===== src/rtl/aes_pkg.sv =====
// Shared AES definitions: FSM states, geometry constants and the
// GF(2^8) helpers that the S-box is built from.
package aes_pkg;

    typedef enum logic [1:0] {
        IDLE,
        BUSY,
        DONE
    } state_t;

    localparam int NCOL   = 4;
    localparam int BYTE_W = 8;
    localparam int COL_W  = NCOL * BYTE_W;

    // Multiply in GF(2^8) modulo x^8+x^4+x^3+x+1.
    function automatic logic [7:0] gf_mul(
        input logic [7:0] a,
        input logic [7:0] b
    );
        logic [7:0] p;
        logic [7:0] x;
        p = 8'h00;
        x = a;
        for (int i = 0; i < 8; i++) begin
            if (b[i]) p = p ^ x;
            x = {x[6:0], 1'b0} ^ (x[7] ? 8'h1b : 8'h00);
        end
        return p;
    endfunction

    // a^254 is the inverse for non-zero a and maps 0 to 0.
    function automatic logic [7:0] gf_inv(input logic [7:0] a);
        logic [7:0] x2, x4, x8, x16, x32, x64, x128, r;
        x2   = gf_mul(a, a);
        x4   = gf_mul(x2, x2);
        x8   = gf_mul(x4, x4);
        x16  = gf_mul(x8, x8);
        x32  = gf_mul(x16, x16);
        x64  = gf_mul(x32, x32);
        x128 = gf_mul(x64, x64);
        r    = gf_mul(x2, x4);
        r    = gf_mul(r, x8);
        r    = gf_mul(r, x16);
        r    = gf_mul(r, x32);
        r    = gf_mul(r, x64);
        r    = gf_mul(r, x128);
        return r;
    endfunction

    function automatic logic [7:0] affine(input logic [7:0] b);
        return b
             ^ {b[6:0], b[7]}
             ^ {b[5:0], b[7:6]}
             ^ {b[4:0], b[7:5]}
             ^ {b[3:0], b[7:4]}
             ^ 8'h63;
    endfunction

endpackage


===== src/rtl/sbox.sv =====
// Forward AES S-box, purely combinational.
// Ports: x = input byte, y = substituted byte.
module sbox
    import aes_pkg::*;
(
    input  logic [BYTE_W-1:0] x,
    output logic [BYTE_W-1:0] y
);

    assign y = affine(gf_inv(x));

endmodule


===== src/rtl/subbytes_iter.sv =====
// Iterative SubBytes: one 32-bit column per cycle, 4-cycle latency.
// Ports: clk, reset (async high), in_valid/in_ready/in_state upstream,
// out_valid/out_ready/out_state downstream (out_state is registered).
module subbytes_iter
    import aes_pkg::*;
(
    input  logic         clk,
    input  logic         reset,
    input  logic         in_valid,
    output logic         in_ready,
    input  logic [127:0] in_state,
    output logic         out_valid,
    input  logic         out_ready,
    output logic [127:0] out_state
);

    state_t           state;
    state_t           nxt;
    logic [1:0]       col;
    logic [127:0]     work;
    logic [COL_W-1:0] col_in;
    logic [COL_W-1:0] col_out;
    logic [6:0]       base;
    logic             accept;

    assign in_ready  = (state == IDLE);
    assign out_valid = (state == DONE);
    assign out_state = work;
    assign accept    = in_valid && in_ready;

    // Column 0 sits in the top word, so the LSB offset is (3-col)*32.
    assign base   = {~col, 5'b00000};
    assign col_in = work[base +: COL_W];

    for (genvar r = 0; r < NCOL; r++) begin : g_row
        sbox u_sbox (
            .x (col_in[COL_W-1-BYTE_W*r -: BYTE_W]),
            .y (col_out[COL_W-1-BYTE_W*r -: BYTE_W])
        );
    end

    always_ff @(posedge clk or posedge reset) begin
        if (reset) state <= IDLE;
        else       state <= nxt;
    end

    always_comb begin
        nxt = state;
        unique case (state)
            IDLE:    if (in_valid)     nxt = BUSY;
            BUSY:    if (col == 2'd3)  nxt = DONE;
            DONE:    if (out_ready)    nxt = IDLE;
            default:                   nxt = IDLE;
        endcase
    end

    always_ff @(posedge clk or posedge reset) begin
        if (reset) begin
            col  <= 2'd0;
            work <= 128'h0;
        end else if (accept) begin
            col  <= 2'd0;
            work <= in_state;
        end else if (state == BUSY) begin
            work[base +: COL_W] <= col_out;
            col                 <= col + 2'd1;
        end
    end

endmodule

===== config.mk =====
export PLATFORM = ihp-sg13g2
export DESIGN_NAME = subbytes_iter
export DESIGN_NICKNAME = d
export VERILOG_FILES = /design/src/rtl/aes_pkg.sv /design/src/rtl/sbox.sv /design/src/rtl/subbytes_iter.sv
export SDC_FILE = /design/constraint.sdc
export NUM_CORES = 2
export LEC_CHECK = 0
export BUFFER_PORTS_ARGS = -buffer_cell sg13g2_buf_2
export CELL_PAD_IN_SITES_DETAIL_PLACEMENT = 2
export CELL_PAD_IN_SITES_GLOBAL_PLACEMENT = 2
export CORE_MARGIN = 22
export CORE_UTILIZATION = 41
export CTS_CLUSTER_SIZE = 8
export DETAILED_ROUTE_END_ITERATION = 7
export PLACE_DENSITY = 0.95
export SLEW_MARGIN = 20
export SYNTH_ARGS = -nofsm -noshare
export SYNTH_HDL_FRONTEND = slang
export SYNTH_HIERARCHICAL = 1
export SYNTH_SLANG_ARGS = --single-unit

===== constraint.sdc =====
create_clock -name clk -period 11.1 [get_ports clk]
set_input_delay 0.555 -clock clk [delete_from_list [all_inputs] [get_ports clk]]
set_output_delay 0.555 -clock clk [all_outputs]
set_load 0.005 [all_outputs]

==> results.yml, run 1 <==
status:
  status: "aborted with a tool error"
  haltStage: "4_1_cts"
  stop_error: "[ERROR DPL-0033] detailed placement checks failed during check placement."
cts:
  numCtsBuffers: 49
  cts_root_buf: "buf_16"
  cts_max_level: 5
  cts_hold_buf: 0
  cts_buffer_depth: 3
  ctsResizeCount: 111
  cts_sinks: 132
  cts_setup_buffers: 715
logic_synthesis:
  ys_types: 41
  seq_area_frac_synth_pct: 5.72
  synthesis.nets: 10020
  ys_top_cells_by_count: "xnor2_1 (1980), nor2_1 (1101), nand2_1 (922)"
  synthTopCellsByArea: "xnor2_1 (25%), nor2_1 (7.1%), xor2_1 (6.4%), nand2_1 (5.9%), dfrbpq_1 (5.7%)"
  yosysMostFrequentCell: "xnor2_1"
  ys_ff_latch: 132
  ys.flop_type: "dfrbpq_1"
  synth_top_area_share_pct: 25.4
  yosys.area.top_type: "xnor2_1"
  synth_area_per_cell_um2: 11.4
  ys.warnings.count: 7
  synth_cells: 9888
  synth_area_um2: 113000
floorplan:
  top_level_ports: 262
  rows: 138
  die_y_um: 569
  initial_core_util_pct: 41.3
  die_w_um: 569
placed_design:
  port_buffers: 261
  dpl.hpwl_um: 355000
  gp_congestion: 0.602
  placed_area_um2: 112000
through the flow:
| stage | worst slack (ns) | std cells | TNS (ns) | util (%) |
|---|---|---|---|---|
| 3_5_place_dp | -2.27 | 10030 | -182.00 | 40.8 |
| 3_3_place_gp | -0.673 | 10030 | -25.17 | 40.8 |
| 2_1_floorplan | 2.14 | 9888 | 0 | - |
logic make-up after synthesis:
kind of cell,synth area share (%)
simple gates,27.8
xor+xnor,31.8
compound gates,16.6
buf+inv,11.2
mux,6.88
flops,5.72
==> inputs of run 2 (changes only) <==
- CELL_PAD_IN_SITES_DETAIL_PLACEMENT: 2 -> unset
- CELL_PAD_IN_SITES_GLOBAL_PLACEMENT: 2 -> unset
- CORE_UTILIZATION: 41 -> 40
- CTS_CLUSTER_SIZE: 8 -> unset
- PLACE_DENSITY: 0.95 -> unset
- PLACE_DENSITY_LB_ADDON: unset -> 0.15
==> results.yml, run 2 <==
status:
  status: "finished, violations left"
  violations: "fanout limit"
cts:
  cts_sinks: 132
  clk_pin_slew_ns: 0.03
  numCtsBuffers: 49
  cts_buffer_depth: 3
  cts_tree: "built"
  clock_latency_ns: 0.34
  cts_max_level: 5
  cts_root_buf: "buf_16"
timing:
  max_freq_ghz: 0.0950
  hold_viol: 0
  setup_viol: 0
  slew_headroom_pct: 70.9
  slew_violations: 0
  drv_fanout: 3
  min_period_ns: 10.53
  min_period_over_period_pct: 94.9
  tightest_slew_ns: 0.729
  whs_ns: 0.296
  fin_skew_ns: 0.0234
  layout_setup_ws_ns: 0.568
worst_setup_path:
  crit_family: "XOR/XNOR gates"
  start_kind: "flop"
  max_stage_delay_ns: 0.38
  cp_num_buf_inv: 17
  r2r_slack_ns: 0.57
  cpMostUsedCell: "xnor2_1"
  endpoint_kind: "flop"
  crit_path_max_fanout: 8
  arrival_ns: 10.75
  critPathKind: "reg -> reg"
  rr_endpoint: "out_state[73]"
  rr_worst_depth: 67
  slowest_stage: "xor2_1"
  r2r-start: "col[1]"
  crit_required_ns: 11.32
placed_design:
  port_buffers: 261
  post-place-ws_ns: -0.780
  gp_congestion: 0.554
  dpl.hpwl_um: 279000
global_routing:
  grt_max_degree: 17
  grt_pass1_vias: 67466
  grt_antenna_before_repair: 7
  grt_overflow: 0
  grt_use_total_pct: 12.8
  grt_pass1_wl_um: 499000
route:
  drc: 0
  vias: 70577
  wl_per_cell_um: 32.2
  drtPass1Iterations: 5
  ant_nets: 0
  drt_iter0_drc: 4448
  finalWirelength_um: 343000
  routed_via_density: 6.63
logic_synthesis:
  synthTopCellsByArea: "xnor2_1 (25%), nor2_1 (7.1%), xor2_1 (6.4%), nand2_1 (5.9%), dfrbpq_1 (5.7%)"
  synth_top_area_share_pct: 25.4
  ys_ff_latch: 132
  synth_cells: 9888
  ys_types: 41
  synth_area_um2: 113000
  seq_area_frac_synth_pct: 5.72
  ys.warnings.count: 7
  yosys.area.top_type: "xnor2_1"
  ys.flop_type: "dfrbpq_1"
  ys_top_cells_by_count: "xnor2_1 (1980), nor2_1 (1101), nand2_1 (922)"
  synthesis.nets: 10020
  yosysMostFrequentCell: "xnor2_1"
  synth_area_per_cell_um2: 11.4
finish:
  final_cell_mix: "xnor2_1 (1980), buf_1 (1385), nor2_1 (1098), nand2_1 (917), o21ai_1 (663)"
  area_growth_pct: 5.46
  nets: 10767
  largest_register_ffs: 128
  drive_gt1_share_pct: 6.73
  layout_commonest_cell: "xnor2_1"
  nFillCells: 18564
floorplan:
  die_y_um: 576
  die_area_um2: 332000
  top_level_ports: 262
  die_w_um: 576
  core_um2: 281000
  rows: 140
  initial_core_util_pct: 40.2
  taps: 0
job:
  cap_violations: 0
min_path:
  whs_path_depth: 2
  hp-start: "out_state[33]"
  hp-class: "reg -> reg"
  hold_end: "out_state[33]"
-- run 2: cell counts after synthesis --
No cell type changed its count.
-- run 2: stage by stage --
stage,util (%),instance area [um^2],setup TNS (ns),cells
after floorplan,-,113000,0,9888
after global placement,39.9,112000,-33.85,10067
after detailed placement,39.9,112000,-42.81,10067
after CTS,41.1,116000,0,10241
after global routing,42.4,119000,-1.14,10637
final,42.4,119000,0,10644
-- run 2: area by class of cell --
| class | instances | area [um^2] | share of cell area (%) |
|---|---|---|---|
| Clock inverter | 4 | 21.8 | 0.0183 |
| Sequential cell | 132 | 6470 | 5.42 |
| Clock buffer | 49 | 2220 | 1.86 |
| Antenna cell | 7 | 38.1 | 0.0319 |
| Timing Repair Buffer | 1915 | 15600 | 13.0 |
| Inverter | 162 | 893 | 0.748 |
| Multi-Input combinational cell | 8375 | 94100 | 78.9 |
-- run 2: kinds of logic (layout without fill, tap and decap cells) --
family | after synthesis | count (layout) | synth area share (%)
XOR/XNOR | 2476 | 2476 | 31.8
AO/OA/AOI/OAI | 1848 | 1848 | 16.6
other | 0 | 7 | 0
multiplexers | 384 | 384 | 6.88
flip-flops | 132 | 132 | 5.72
AND/OR/NAND/NOR | 3667 | 3667 | 27.8
buffers and inverters | 1381 | 2130 | 11.2
-- run 2: layer usage --
metal | vias up | part of all wire [%] | GRT usage [%] | routed length (um)
Metal1 | 34428 | - | - | -
Metal5 | - | 0.14 | 0.00713 | 490
Metal2 | 33382 | 48 | 29.5 | 163000
Metal3 | 2709 | 46 | 21.5 | 158000
Metal4 | 58 | 6.3 | 0.884 | 21600
-- run 2: worst max path at each step --
stage,slack [ns],depth (start not counted),start,endpoint
floorplan,2.14,67,col[1],out_state[17]
global placement,-0.76,55,col[1],out_state[20]
detailed placement,-0.78,55,col[1],out_state[20]
CTS,0.007,59,col[1],out_state[1]
global route,-0.08,66,col[0],out_state[73]
finish,0.57,67,col[1],out_state[73]
-- run 2: worst reg2reg max path, delay by kind of cell (launching register included) --
family          cells  stage delay [ns]
mux                 6             1.07
xor+xnor           31             4.93
simple gates       10             1.32
flops               1             0.21
buf+inv            17             2.48
compound gates      3             0.41
-- run 2: what timing repair did --
action                                  CTS  global route
endpoints found under the setup margin  106           128
pin swaps                                50           168
hold buffers                              0             0
resized for setup                         4            39
hold endpoints to repair                  0             0
setup buffers                           121           396
Power of run 2 is not shown: default switching activity piles up to over one toggle a cycle in this logic, so the estimate is an artifact.
